$ cat src/rtl/dag_access_sched.sv
// Shares the DAG address port between single program-sequencer accesses and a
// post-modify burst engine. PS has priority; a starvation guard forces burst slots.
module dag_access_sched #(
  parameter int LEN_W      = 8,
  parameter int STARVE_LIM = 4
) (
  input  logic             clk,
  input  logic             rst_n,
  input  logic             ps_req,
  input  logic             ps_dgsclt,
  input  logic             ps_mdfy,
  input  logic [2:0]       ps_iadd,
  input  logic [2:0]       ps_madd,
  output logic             ps_gnt,
  input  logic             bst_start,
  input  logic             bst_abort,
  input  logic             bst_dgsclt,
  input  logic [2:0]       bst_iadd,
  input  logic [2:0]       bst_madd,
  input  logic [LEN_W-1:0] bst_len,
  output logic             bst_busy,
  output logic [LEN_W-1:0] bst_rem,
  output logic             bst_done,
  output logic             bst_err,
  output logic             dg_en,
  output logic             dg_dgsclt,
  output logic             dg_mdfy,
  output logic [2:0]       dg_iadd,
  output logic [2:0]       dg_madd
);

  localparam int ST_W = $clog2(STARVE_LIM + 1);
  localparam logic [ST_W-1:0] ST_MAX = ST_W'(STARVE_LIM);

  typedef enum logic {IDLE, RUN} state_t;

  state_t          state, state_n;
  logic [LEN_W-1:0] rem_n;
  logic [ST_W-1:0] starve, starve_n;
  logic            lat_dgsclt;
  logic [2:0]      lat_iadd, lat_madd;
  logic            lat_load;
  logic            done_n;
  logic            err_n;
  logic            force_slot;
  logic            ps_win;
  logic            bst_win;

  // Arbitration is purely combinational; the winner's fields register next edge.
  always_comb begin
    force_slot = (state == RUN) && (starve == ST_MAX);
    ps_win     = ps_req && !force_slot;
    bst_win    = (state == RUN) && !ps_win;
    state_n    = state;
    rem_n      = bst_rem;
    starve_n   = starve;
    lat_load   = 1'b0;
    done_n     = 1'b0;
    err_n      = bst_start && ((state == RUN) || (bst_len == '0));
    case (state)
      IDLE: begin
        if (bst_start && (bst_len != '0)) begin
          state_n  = RUN;
          rem_n    = bst_len;
          starve_n = '0;
          lat_load = 1'b1;
        end
      end
      RUN: begin
        if (ps_win) begin
          starve_n = (starve == ST_MAX) ? starve : starve + ST_W'(1);
        end else begin
          starve_n = '0;
          rem_n    = bst_rem - LEN_W'(1);
          if (bst_rem == LEN_W'(1)) begin
            state_n = IDLE;
            done_n  = 1'b1;
          end
        end
        // An abort still lets this cycle's burst word out but suppresses done.
        if (bst_abort) begin
          state_n  = IDLE;
          rem_n    = '0;
          starve_n = '0;
          done_n   = 1'b0;
        end
      end
      default: state_n = IDLE;
    endcase
  end

  assign ps_gnt   = ps_win && rst_n;
  assign bst_busy = (state == RUN);

  always_ff @(posedge clk or negedge rst_n) begin
    if (!rst_n) begin
      state  <= IDLE;
      starve <= '0;
      bst_rem <= '0;
      bst_done <= 1'b0;
      bst_err  <= 1'b0;
    end else begin
      state    <= state_n;
      starve   <= starve_n;
      bst_rem  <= rem_n;
      bst_done <= done_n;
      bst_err  <= err_n;
    end
  end

  // Burst address fields are captured once at start and replayed per word.
  always_ff @(posedge clk or negedge rst_n) begin
    if (!rst_n) begin
      lat_dgsclt <= 1'b0;
      lat_iadd   <= '0;
      lat_madd   <= '0;
    end else if (lat_load) begin
      lat_dgsclt <= bst_dgsclt;
      lat_iadd   <= bst_iadd;
      lat_madd   <= bst_madd;
    end
  end

  // When nobody wins only dg_en drops; the other fields keep the last word.
  always_ff @(posedge clk or negedge rst_n) begin
    if (!rst_n) begin
      dg_en     <= 1'b0;
      dg_dgsclt <= 1'b0;
      dg_mdfy   <= 1'b0;
      dg_iadd   <= '0;
      dg_madd   <= '0;
    end else if (ps_win) begin
      dg_en     <= 1'b1;
      dg_dgsclt <= ps_dgsclt;
      dg_mdfy   <= ps_mdfy;
      dg_iadd   <= ps_iadd;
      dg_madd   <= ps_madd;
    end else if (bst_win) begin
      dg_en     <= 1'b1;
      dg_dgsclt <= lat_dgsclt;
      dg_mdfy   <= 1'b0;
      dg_iadd   <= lat_iadd;
      dg_madd   <= lat_madd;
    end else begin
      dg_en <= 1'b0;
    end
  end

endmodule

$ cat config.mk
export PLATFORM = ihp-sg13g2
export DESIGN_NAME = dag_access_sched
export DESIGN_NICKNAME = d
export VERILOG_FILES = /design/src/rtl/dag_access_sched.sv
export SDC_FILE = /design/constraint.sdc
export NUM_CORES = 1
export LEC_CHECK = 0
export BUFFER_PORTS_ARGS = -buffer_cell sg13g2_buf_2
export CAP_MARGIN = 15
export CORE_MARGIN = 25
export CORE_UTILIZATION = 53
export DETAILED_ROUTE_END_ITERATION = 12
export MAX_ROUTING_LAYER = Metal4
export PLACE_DENSITY_LB_ADDON = 0.25
export SYNTH_ARGS = -nofsm -noshare
export SYNTH_HDL_FRONTEND = slang
export SYNTH_SLANG_ARGS = --single-unit
$ cat constraint.sdc
create_clock -name clk -period 1.1 [get_ports clk]
set_input_delay 0.22 -clock clk [delete_from_list [all_inputs] [get_ports clk]]
set_output_delay 0.22 -clock clk [all_outputs]
set_load 0.005 [all_outputs]
==> results of run 1 <==
-- critical path: stages, from the launching register on --
cell	delay (ns)
dfrbpq_2	0.21
nor4_2	0.18
buf_8	0.13
buf_8	0.07
a21o_1	0.10
nand4_1	0.15
nand3_1	0.08
-- registers in the layout, summed over array words and instances, names as in the netlist, 3 cells and up --
name	cells
lat_iadd	3
lat_madd	3
bst_rem	8
dg_madd	3
dg_iadd	3
starve	3
-- cell usage in the layout, fill, tap and decap left out, drive strengths merged, types with 7 or more instances in the layout --
| cell type | instances |
|---|---|
| a22oi | 9 |
| nand2 | 9 |
| dfrbpq | 30 |
| buf | 93 |
| mux2 | 8 |
| nor2b | 7 |
| inv | 20 |
| o21ai | 20 |
| nand3 | 14 |
| a21oi | 7 |
| nand3b | 7 |
-- layer usage --
metal	routed length, um	up-vias
Metal5	0	-
Metal4	301	0
Metal3	2910	63
Metal2	3750	708
Metal1	-	835
-- path summary, 6_finish.rpt --
path | slack (ns) | endpoint | cells after the start
setup / recovery | 0.06 | bst_rem[3] | 6
hold / removal | 0.17 | dg_mdfy | 3
setup reg to reg | 0.06 | bst_rem[3] | 6
hold reg to reg | 0.30 | dg_madd[2] | 2
max in group asynchronous | 0.57 | bst_rem[4] | 3
min in group asynchronous | 0.21 | dg_madd[1] | 1
-- power groups by stage --
stage               Combinational (W)  Sequential [W]  Clock (W)
finish                       0.000797         0.00186   0.000568
global route                 0.000884         0.00188   0.000624
CTS                          0.000765         0.00185   0.000576
detailed placement           0.000758         0.00186          0
global placement             0.000736         0.00186          0
floorplan                    0.000372         0.00187          0
-- synthesized netlist by cell type (all sizes together), types with 3 or more instances --
cell / n
nand4: 5
nand2b: 3
o21ai: 20
or2: 3
a22oi: 9
nand3: 14
inv: 18
mux2: 8
nor2b: 7
dfrbpq: 30
nor4: 4
buf: 8
a221oi: 6
nor2: 6
nand3b: 7
a21o: 4
nand2: 9
and2: 6
a21oi: 7
-- kinds of logic (layout without fill, tap and decap cells) --
kind of cell / count (synthesis) / count (layout)
mux: 8 / 8
buf+inv: 26 / 113
compound gates: 46 / 46
flops: 30 / 30
simple gates: 68 / 68
-- what timing repair did --
action	in CTS	in global routing
endpoints found under the hold margin	0	0
endpoints found under the setup margin	1	9
resized for setup	2	6
pin swaps	1	4
setup buffers	2	2
-- stage by stage --
step	worst slack [ns]	utilization
after CTS	0.0241	0.712
after detailed placement	-0.0102	0.681
after global routing	0.00272	0.720
after global placement	0.0157	0.681
final	0.0564	0.720
after floorplan	0.0863	-
-- cell type report --
cell class              instances  share of cell area
clock buffers                   9              0.0342
clock inverters                 2             0.00285
inverters                      18              0.0261
multi-input cells             122               0.344
flip-flops and latches         30               0.386
repair buffers                 84               0.207
==> impl_results.md, run 1 <==
* Status: finished, final reports clean
* NetSw at 0.000758 W
* Hold/Removal Path Class: input pin to flip-flop
* DP Cell Count at 250
* Slew Limit Fails at 0
* Site Rows at 19
* Ant diodes at 0
* Crit path kind: flip-flop to flip-flop
* Post-synthesis simple-gate area fraction at 0.227
* Net Sw Frac at 0.235
* Non-Filler Instances at 265
* WHS at 0.175 ns
* Metal3 usage at 0.0966
* Worst slew margin at 0.903
* Final setup fails at 0
* Die Y at 125 um
* Routability cong. at 0.654
* Synthesis Warnings at 1
* Maximum root-to-sink buffer count at 2
* Area of the mapped netlist at 0.00296 sq mm
* Root buffer cell: buf_4
* Syn Nets at 206
* Tapcells at 0
* First-pass GRT wire length at 11000 um
* Post-DP HPWL at 5710 um
* Clk pwr share at 0.176
* Number of unique standard cell types used by synthesis at 27
* Multi-input gate area at 0.00131 sq mm
* WL final at 6960 um
* 1st-pass router iterations at 4
* Req. time, crit path at 1.20 ns
* Largest area contributor in the netlist: dfrbpq_1
* Vias at 1606
* Hold Buf Count CTS at 0
* Cell Pwr Density at 843 mW/mm^2
* Comb power frac at 0.247
* Worst Tran Pin Value at 0.242 ns
* Wire per inst at 26.3 um
* Vias in the first global route at 1662
* Share of power burned in registers at 0.576
* Routing usage on Metal4 at 0.00208
* Final period util at 0.949
* Post-synth top area share at 0.496
* Later-pin clock latency in the skew report at 0.22 ns
* Cell count after synthesis at 178
* Initial antenna violation count at 0
* Most Crowded Layer GR: Metal2
* Tmin final at 1.04 ns
* Worst Setup SP: bst_rem[1]
* Synth Area per Inst at 16.7 sq um
* CP arrival at 1.14 ns
* Initial core utilization at 0.558
* Overall Global Routing Usage at 0.0890
* Sink Count at 30
* Iter 0 DRT Violations at 153
* Compound-gate portion of the synthesized area at 0.165
* CORE AREA at 0.00531 sq mm
* Max cap viols at 0
* Share of layout cells above drive strength 1 at 0.306
* Full die area at 0.0156 sq mm
* XOR/XNOR Fraction of Synth Area at 0
* Reg clk slew, reported paths at 0.04 ns
* R2R Path Start: bst_rem[1]
* LEAKAGE at 119 nW
* Port Buf Inserts at 48
* Yosys reg bits at 30
* Post-synthesis sequential area ratio at 0.496
* Main synth FF type: dfrbpq_1
* Setup TNS at 0 ns
* Nets@finish at 293
* Total Power at 0.00322 W
* Die width at 125 um
* Area contributors post-synth: dfrbpq_1, o21ai_1, mux2_1
* IO Count at 49
* Largest net degree at the start of global routing at 9
* Fillers at 254
* H-tree depth at 3
* Internal power at 0.00246 W
* CTS tree: built
* Area growth from synthesis to layout at 28.9%
* Largest family of logic cells by synthesized area: simple AND/OR/NAND/NOR gates
* Mux cell area share after synthesis at 0.0490
* Sequential cell area at 0.00148 sq mm
* Antenna Nets Post-Route at 0
* Crit path max fanout at 7
* Drt drc at 0
* Vias per Instance at 6.06
* Overflow after GRT at 0
* Clock Skew at 0.00676 ns
* RSZ-0062 raised after global routing: false
* Pins over their fanout limit at 0
* Worst setup SP type: flip-flop
* Hold_sp: ps_mdfy
* Worst setup EP type: flip-flop
* Endpoints failing hold at 0
* Placement Cell Area at 0.00361 sq mm
* Metal2 usage at 0.166
* Peak VDD IR at 4.64 mV
* Total clock buffers created by CTS at 9
* Peak Freq at 958 MHz
* Fin area at 0.00382 sq mm
(Power assumes the default switching activity.)
==> inputs of run 2 (changes only) <==
- ABC_AREA: not set -> 1
- CORE_UTILIZATION: 53 -> 52
- PLACE_DENSITY: not set -> 0.86
- PLACE_DENSITY_LB_ADDON: 0.25 -> not set
==> run 2 against run 1 <==
First-iteration DRC count down 27%. Hold slack worse by 0.0047 ns. Total power down 6.2%. Non-clock buffer count down 8. Largest cell class unchanged. Highest routed layer unchanged. Critical endpoint is now ps_gnt. Cell area down 7.6%. Largest power group unchanged. Via count down 14%. Critical path depth unchanged. Global-route usage down 0.61 points. Routed wire length down 13%. Combinational power down 23%. Count of clock-buffer cells in the layout unchanged. Cell count down 3.8%.
==> impl_results.md, run 2 <==
* H-tree depth at 3 (unchanged)
* Ant diodes at 0 (unchanged)
* 1st-pass router iterations at 4 (unchanged)
* Area growth from synthesis to layout at 29.6%
* Wire per inst at 23.6 um (-10%)
* Vias in the first global route at 1451 (-13%)
* Post-DP HPWL at 4880 um (-14%)
* Vias at 1378 (-14%)
* Syn Nets at 197 (-4.4%)
* Max cap viols at 0 (unchanged)
* Yosys reg bits at 30 (unchanged)
* Area contributors post-synth: dfrbpq_1, nand2_1, nand3_1
* Worst slew margin at 0.881 (-0.0228)
* Req. time, crit path at 0.88 ns (-0.32 ns)
* CORE AREA at 0.00487 sq mm (-8.3%)
* Fillers at 237 (-6.7%)
* Drt drc at 0 (unchanged)
* Mux cell area share after synthesis at 0.0466 (-0.00233)
* Net Sw Frac at 0.219 (-0.0160)
* Non-Filler Instances at 255 (-3.8%)
* Placement Cell Area at 0.00332 sq mm (-8.1%)
* Clk pwr share at 0.184 (+0.008)
* Slew Limit Fails at 0 (unchanged)
* Fin area at 0.00353 sq mm (-7.6%)
* Peak VDD IR at 6.03 mV (+30%)
* CTS tree: built
* Die Y at 122 um (-1.9%)
* Max reg flops at 8 (unchanged)
* Compound-gate portion of the synthesized area at 0.0632 (-0.101)
* Port Buf Inserts at 48 (unchanged)
* Iter 0 DRT Violations at 112 (-27%)
* Post-synthesis simple-gate area fraction at 0.285 (+0.0581)
* Status: finished, final reports clean
* Maximum root-to-sink buffer count at 2 (unchanged)
* Largest family of logic cells by synthesized area: simple AND/OR/NAND/NOR gates
* Tapcells at 0 (unchanged)
* Site Rows at 18 (-1)
* Comb power frac at 0.203 (-0.044)
* Hold Buf Count CTS at 0 (unchanged)
* Crit path kind: flip-flop to output port
* Worst setup EP type: output port
* Area of the mapped netlist at 0.00272 sq mm (-8.1%)
* Overall Global Routing Usage at 0.0829 (-0.00613)
* Worst Tran Pin Value at 0.299 ns (+0.0573 ns)
* Reg clk slew, reported paths at 0.04 ns (about the same)
* Post-synth top area share at 0.540 (+0.0439)
* Multi-input gate area at 0.00112 sq mm (-15%)
* WL final at 6020 um (-13%)
* CP arrival at 0.80 ns (-0.34 ns)
* Crit path max fanout at 4 (-3)
* Die width at 122 um (-1.9%)
* Initial antenna violation count at 0 (unchanged)
* Largest area contributor in the netlist: dfrbpq_1
* Final setup fails at 0 (unchanged)
* Later-pin clock latency in the skew report at 0.22 ns (about the same)
* Initial core utilization at 0.560 (+0.00122)
* Total clock buffers created by CTS at 9 (unchanged)
* WHS Path Cells at 3 (unchanged)
* Post-synthesis sequential area ratio at 0.540 (+0.0439)
* Worst setup SP type: flip-flop
* Hold/Removal Path Class: input pin to flip-flop
* Main synth FF type: dfrbpq_1
* Vias per Instance at 5.40 (-11%)
* Share of power burned in registers at 0.613 (+0.037)
* First-pass GRT wire length at 9340 um (-15%)
* RSZ-0062 raised after global routing: true
* XOR/XNOR Fraction of Synth Area at 0.0160 (+0.0160)
* Cell Pwr Density at 856 mW/mm^2 (+1.6%)
* Root buffer cell: buf_4
* Peak Freq at 983 MHz (+2.6%)
* R2R depth at 7 (+1)
* LEAKAGE at 106 nW (-11%)
* Largest net degree at the start of global routing at 9 (unchanged)
* Most common cell after layout, fill and taps aside: buf_2
* Nets@finish at 283 (-3.4%)
* Synthesis Warnings at 1 (unchanged)
* Tmin final at 1.02 ns (-0.0266 ns)
* Most frequent cells in the layout: buf_2, nand2_1, dfrbpq_1
* Synth Area per Inst at 16.1 sq um (-3.2%)
* NetSw at 0.000662 W (-13%)
* Routability cong. at 0.609 (-6.8%)
* Setup slack at placement at -0.0281 ns (-0.0178 ns)
* Final period util at 0.925 (-0.0242)
* DP Cell Count at 236 (-5.6%)
* Overflow after GRT at 0 (unchanged)
* Setup TNS at 0 ns (unchanged)
* Top post-synthesis cells by count: nand2_1, dfrbpq_1, nand3_1, inv_1, nor2_1
* Sink Count at 30 (unchanged)
* Antenna Nets Post-Route at 0 (unchanged)
* Sequential cell area at 0.00148 sq mm (unchanged)
* Register with the most flip-flops: bst_rem
* Endpoints failing hold at 0 (unchanged)
* Final Core Density at 0.725 (+0.00545)
* Top-count cell post-synth: nand2_1
* IO Count at 49 (unchanged)
* Cell count after synthesis at 169 (-5.1%)
* Pins over their fanout limit at 0 (unchanged)
* Full die area at 0.0150 sq mm (-3.8%)
* Number of unique standard cell types used by synthesis at 23 (-15%)
* Share of layout cells above drive strength 1 at 0.329 (+0.0238)
* Worst setup margin at 0.0830 ns (+0.0266 ns)
* Internal power at 0.00236 W (-4.2%)
* Clock Skew at 0.00391 ns (-0.00284 ns)
run 2: power groups by stage:
stage / Sequential [W] / Combinational, W / Clock [W]
after floorplan: 0.00185 / 0.000311 / 0
after global placement: 0.00185 / 0.000578 / 0
after detailed placement: 0.00186 / 0.000595 / 0
after CTS: 0.00185 / 0.000600 / 0.000565
after global routing: 0.00187 / 0.000692 / 0.000615
final: 0.00185 / 0.000614 / 0.000556
run 2: what timing repair did:
action,4_1_cts,5_1_grt
endpoints found under the setup margin,0,9
gates resized for setup,0,4
setup buffers,0,8
run 2: critical path: stages, from the launching register on:
cell,delay (ns)
dfrbpq_2,0.19
nand2b_2,0.10
nor2_2,0.04
nor2_2,0.08
inv_4,0.05
nor2b_2,0.05
buf_2,0.08
run 2: worst paths after layout:
kind / from / endpoint / slack [ns]
setup / recovery: starve[1] / ps_gnt / 0.08
hold / removal: bst_start / bst_err / 0.17
setup reg to reg: bst_rem[2] / bst_rem[4] / 0.10
hold reg to reg: starve[0] / starve[0] / 0.30
max in group asynchronous: rst_n / dg_mdfy / 0.53
min in group asynchronous: rst_n / bst_rem[0] / 0.25
run 2: logic make-up (layout without fill, tap and decap cells):
group,Yosys count,count (layout)
compound gates,18,18
xor+xnor,3,3
buf+inv,19,105
flops,30,30
mux,7,7
simple gates,92,92
run 2: metal layers:
layer   up-vias  track usage  part of all wire  wire length, um
Metal2      605        0.168              0.58             3510
Metal5        -            -                 0                0
Metal3       26       0.0810              0.39             2350
Metal4        0     0.000644             0.027              161
Metal1      747            -                 -                -
run 2: stage by stage:
stage | power [W] | hold WS [ns]
5_1_grt | 0.00318 | 0.159
3_5_place_dp | 0.00246 | 0.288
3_3_place_gp | 0.00243 | 0.288
6_report | 0.00302 | 0.170
2_1_floorplan | 0.00217 | 0.278
4_1_cts | 0.00301 | 0.162
run 2: final cells by class:
| class | instances | area share |
|---|---|---|
| inverters | 18 | 0.0314 |
| clock inverters | 2 | 0.00308 |
| multi-input cells | 120 | 0.318 |
| clock buffers | 9 | 0.0370 |
| repair buffers | 76 | 0.192 |
| flip-flops and latches | 30 | 0.418 |
==> inputs of run 3 (changes only) <==
==> constraint.sdc (replaced) <==
create_clock -name clk -period 1.1 [get_ports clk]
set_input_delay 0.165 -clock clk [delete_from_list [all_inputs] [get_ports clk]]
set_output_delay 0.165 -clock clk [all_outputs]
set_load 0.005 [all_outputs]
==> run 3 against run 2 <==
Sequential share of layout area up 0.15 points. Count of clock-buffer cells in the layout unchanged. First-iteration DRC count down 8.9%. Largest power group unchanged. Non-clock buffer count unchanged. Cell area down 0.36%. Clock power about the same. Utilization down 0.26 points. Sequential power about the same. Register-to-register slack about the same. Total power up 0.59%. Critical path depth up 1.
==> impl_results.md, run 3 (synthesis results as in run 2) <==
* Slew Limit Fails at 0 (unchanged)
* Non-Filler Instances at 255 (unchanged)
* Maximum root-to-sink buffer count at 2 (unchanged)
* 1st-pass router iterations at 4 (unchanged)
* Initial antenna violation count at 0 (unchanged)
* Area growth from synthesis to layout at 29.1%
* First-pass GRT wire length at 9130 um (-2.2%)
* Max cap viols at 0 (unchanged)
* R2R Path End: bst_rem[1]
* Drt drc at 0 (unchanged)
* Overflow after GRT at 0 (unchanged)
* LEAKAGE at 106 nW (+0.42%)
* Wl on Metal2 at 3530 um (+0.34%)
* Post-DP HPWL at 4940 um (+1.2%)
* Worst setup EP type: output port
* Largest net degree at the start of global routing at 9 (unchanged)
* Pins over their fanout limit at 0 (unchanged)
* Req. time, crit path at 0.94 ns (+0.06 ns)
* DP Cell Count at 237 (+0.42%)
* Crit path max fanout at 8 (+4)
* Later-pin clock latency in the skew report at 0.21 ns (about the same)
* Reg clk slew, reported paths at 0.03 ns (about the same)
* Vias per Instance at 5.42 (+0.36%)
* CORE AREA at 0.00487 sq mm (unchanged)
* Comb power frac at 0.212 (+0.009)
* Most common cell after layout, fill and taps aside: buf_2
* Tmin final at 1.03 ns (+0.0178 ns)
* Clock Skew at 0.00621 ns (+0.00230 ns)
* Sink Count at 30 (unchanged)
* Die Y at 122 um (unchanged)
* Routability cong. at 0.624 (+2.4%)
* Overall Global Routing Usage at 0.0798 (-0.00311)
* Share of power burned in registers at 0.606 (-0.007)
* Setup TNS at 0 ns (unchanged)
* Final setup fails at 0 (unchanged)
* IO Count at 49 (unchanged)
* Final period util at 0.941 (+0.0162)
* Site Rows at 18 (unchanged)
* WHS Path Cells at 3 (unchanged)
* Hold Crit Endpoint: dg_mdfy
* Wire per inst at 23.9 um (+1.2%)
* Ant diodes at 0 (unchanged)
* R2R depth at 9 (+2)
* Status: finished, final reports clean
* NetSw at 0.000670 W (+1.1%)
* Worst slew margin at 0.880 (about the same)
* Tapcells at 0 (unchanged)
* Full die area at 0.0150 sq mm (unchanged)
* Most frequent cells in the layout: buf_2, nand2_1, dfrbpq_1
* R2R Path Start: starve[1]
* Peak VDD IR at 10.5 mV (+74%)
* Vias in the first global route at 1442 (-0.62%)
* Cell Pwr Density at 865 mW/mm^2 (+0.95%)
* Hold Buf Count CTS at 0 (unchanged)
* Peak Freq at 966 MHz (-1.7%)
* Max reg flops at 8 (unchanged)
* Worst Tran Pin Value at 0.300 ns (+0.000581 ns)
* Endpoints failing hold at 0 (unchanged)
* RSZ-0062 raised after global routing: false
* Root buffer cell: buf_4
* Nets@finish at 283 (unchanged)
* Vias at 1383 (+0.36%)
* Register with the most flip-flops: bst_rem
* Hold_sp: ps_mdfy
* CTS tree: built
* Initial core utilization at 0.560 (unchanged)
* WL final at 6100 um (+1.2%)
* Clk pwr share at 0.182 (-0.002)
* Antenna Nets Post-Route at 0 (unchanged)
* FF-to-FF setup slack at 0.10 ns (about the same)
* Internal power at 0.00237 W (+0.44%)
* Net Sw Frac at 0.220 (+0.00120)
* CP arrival at 0.87 ns (+0.07 ns)
* Share of layout cells above drive strength 1 at 0.325 (-0.00392)
* Worst setup SP type: flip-flop
* Crit path kind: flip-flop to output port
* H-tree depth at 3 (unchanged)
* Hold/Removal Path Class: input pin to flip-flop
* Port Buf Inserts at 48 (unchanged)
* Iter 0 DRT Violations at 102 (-8.9%)
* Routed Metal3 length at 2430 um (+3.5%)
* DR WL Metal4 at 139 um (-14%)
* Total clock buffers created by CTS at 9 (unchanged)
* Die width at 122 um (unchanged)
run 3: cell count changes in the layout (fill, tap and decap cells not counted):
cell	previous run	this run
buf_4	12	10
buf_1	23	24
buf_2	49	50
run 3: routing by layer:
| layer | vias up | part of all wire | GRT usage |
|---|---|---|---|
| Metal5 | - | 0 | - |
| Metal4 | 0 | 0.023 | 0 |
| Metal3 | 32 | 0.40 | 0.0830 |
| Metal2 | 602 | 0.58 | 0.155 |
| Metal1 | 749 | - | - |
run 3: layout make-up:
cell class	count	area, sq um
sequential	30	1480
timing repair buffer	76	666
clock inverter	2	10.9
inverter	18	111
fill	231	1350
multi-input combinational	120	1120
clock buffer	9	131
run 3: per-stage QoR:
stage | hold slack [ns] | instance area (sq um) | worst slack (ns) | util | power (W)
final | 0.119 | 3520 | 0.0652 | 0.723 | 0.00304
after floorplan | 0.256 | 2720 | 0.102 | - | 0.00217
after global placement | 0.287 | 3290 | 0.0523 | 0.676 | 0.00243
after global routing | 0.110 | 3520 | 0.00134 | 0.723 | 0.00320
after detailed placement | 0.293 | 3290 | 0.0239 | 0.676 | 0.00245
after CTS | 0.111 | 3440 | 0.000480 | 0.706 | 0.00302
run 3: what timing repair did:
item | CTS | global route
resized for setup | 3 | 4
pin swaps | 0 | 2
cloned | 0 | 0
setup buffers | 0 | 7
endpoints found under the setup margin | 1 | 3
run 3: how the worst max path moves through the flow:
| stage | from | to | slack, ns | cells after the start |
|---|---|---|---|---|
| floorplan | bst_busy | bst_rem[7] | 0.10 | 9 |
| global placement | bst_len[7] | bst_rem[3] | 0.05 | 10 |
| detailed placement | bst_len[5] | bst_rem[3] | 0.02 | 10 |
| CTS | starve[0] | ps_gnt | 0.0005 | 8 |
| global route | starve[1] | ps_gnt | 0.001 | 7 |
| finish | starve[1] | ps_gnt | 0.07 | 7 |
run 3: critical path: stages (launching register included):
cell	delay, ns
dfrbpq_2	0.18
nand2b_2	0.12
nor2_2	0.06
nor2_2	0.05
inv_4	0.04
buf_4	0.10
nor2b_2	0.03
buf_2	0.08
run 3: power by group through the flow:
stage / registers (W) / clock network [W] / logic [W]
after floorplan: 0.00185 / 0 / 0.000311
after global placement: 0.00185 / 0 / 0.000580
after detailed placement: 0.00186 / 0 / 0.000597
after CTS: 0.00185 / 0.000569 / 0.000601
after global routing: 0.00186 / 0.000613 / 0.000721
final: 0.00184 / 0.000553 / 0.000645
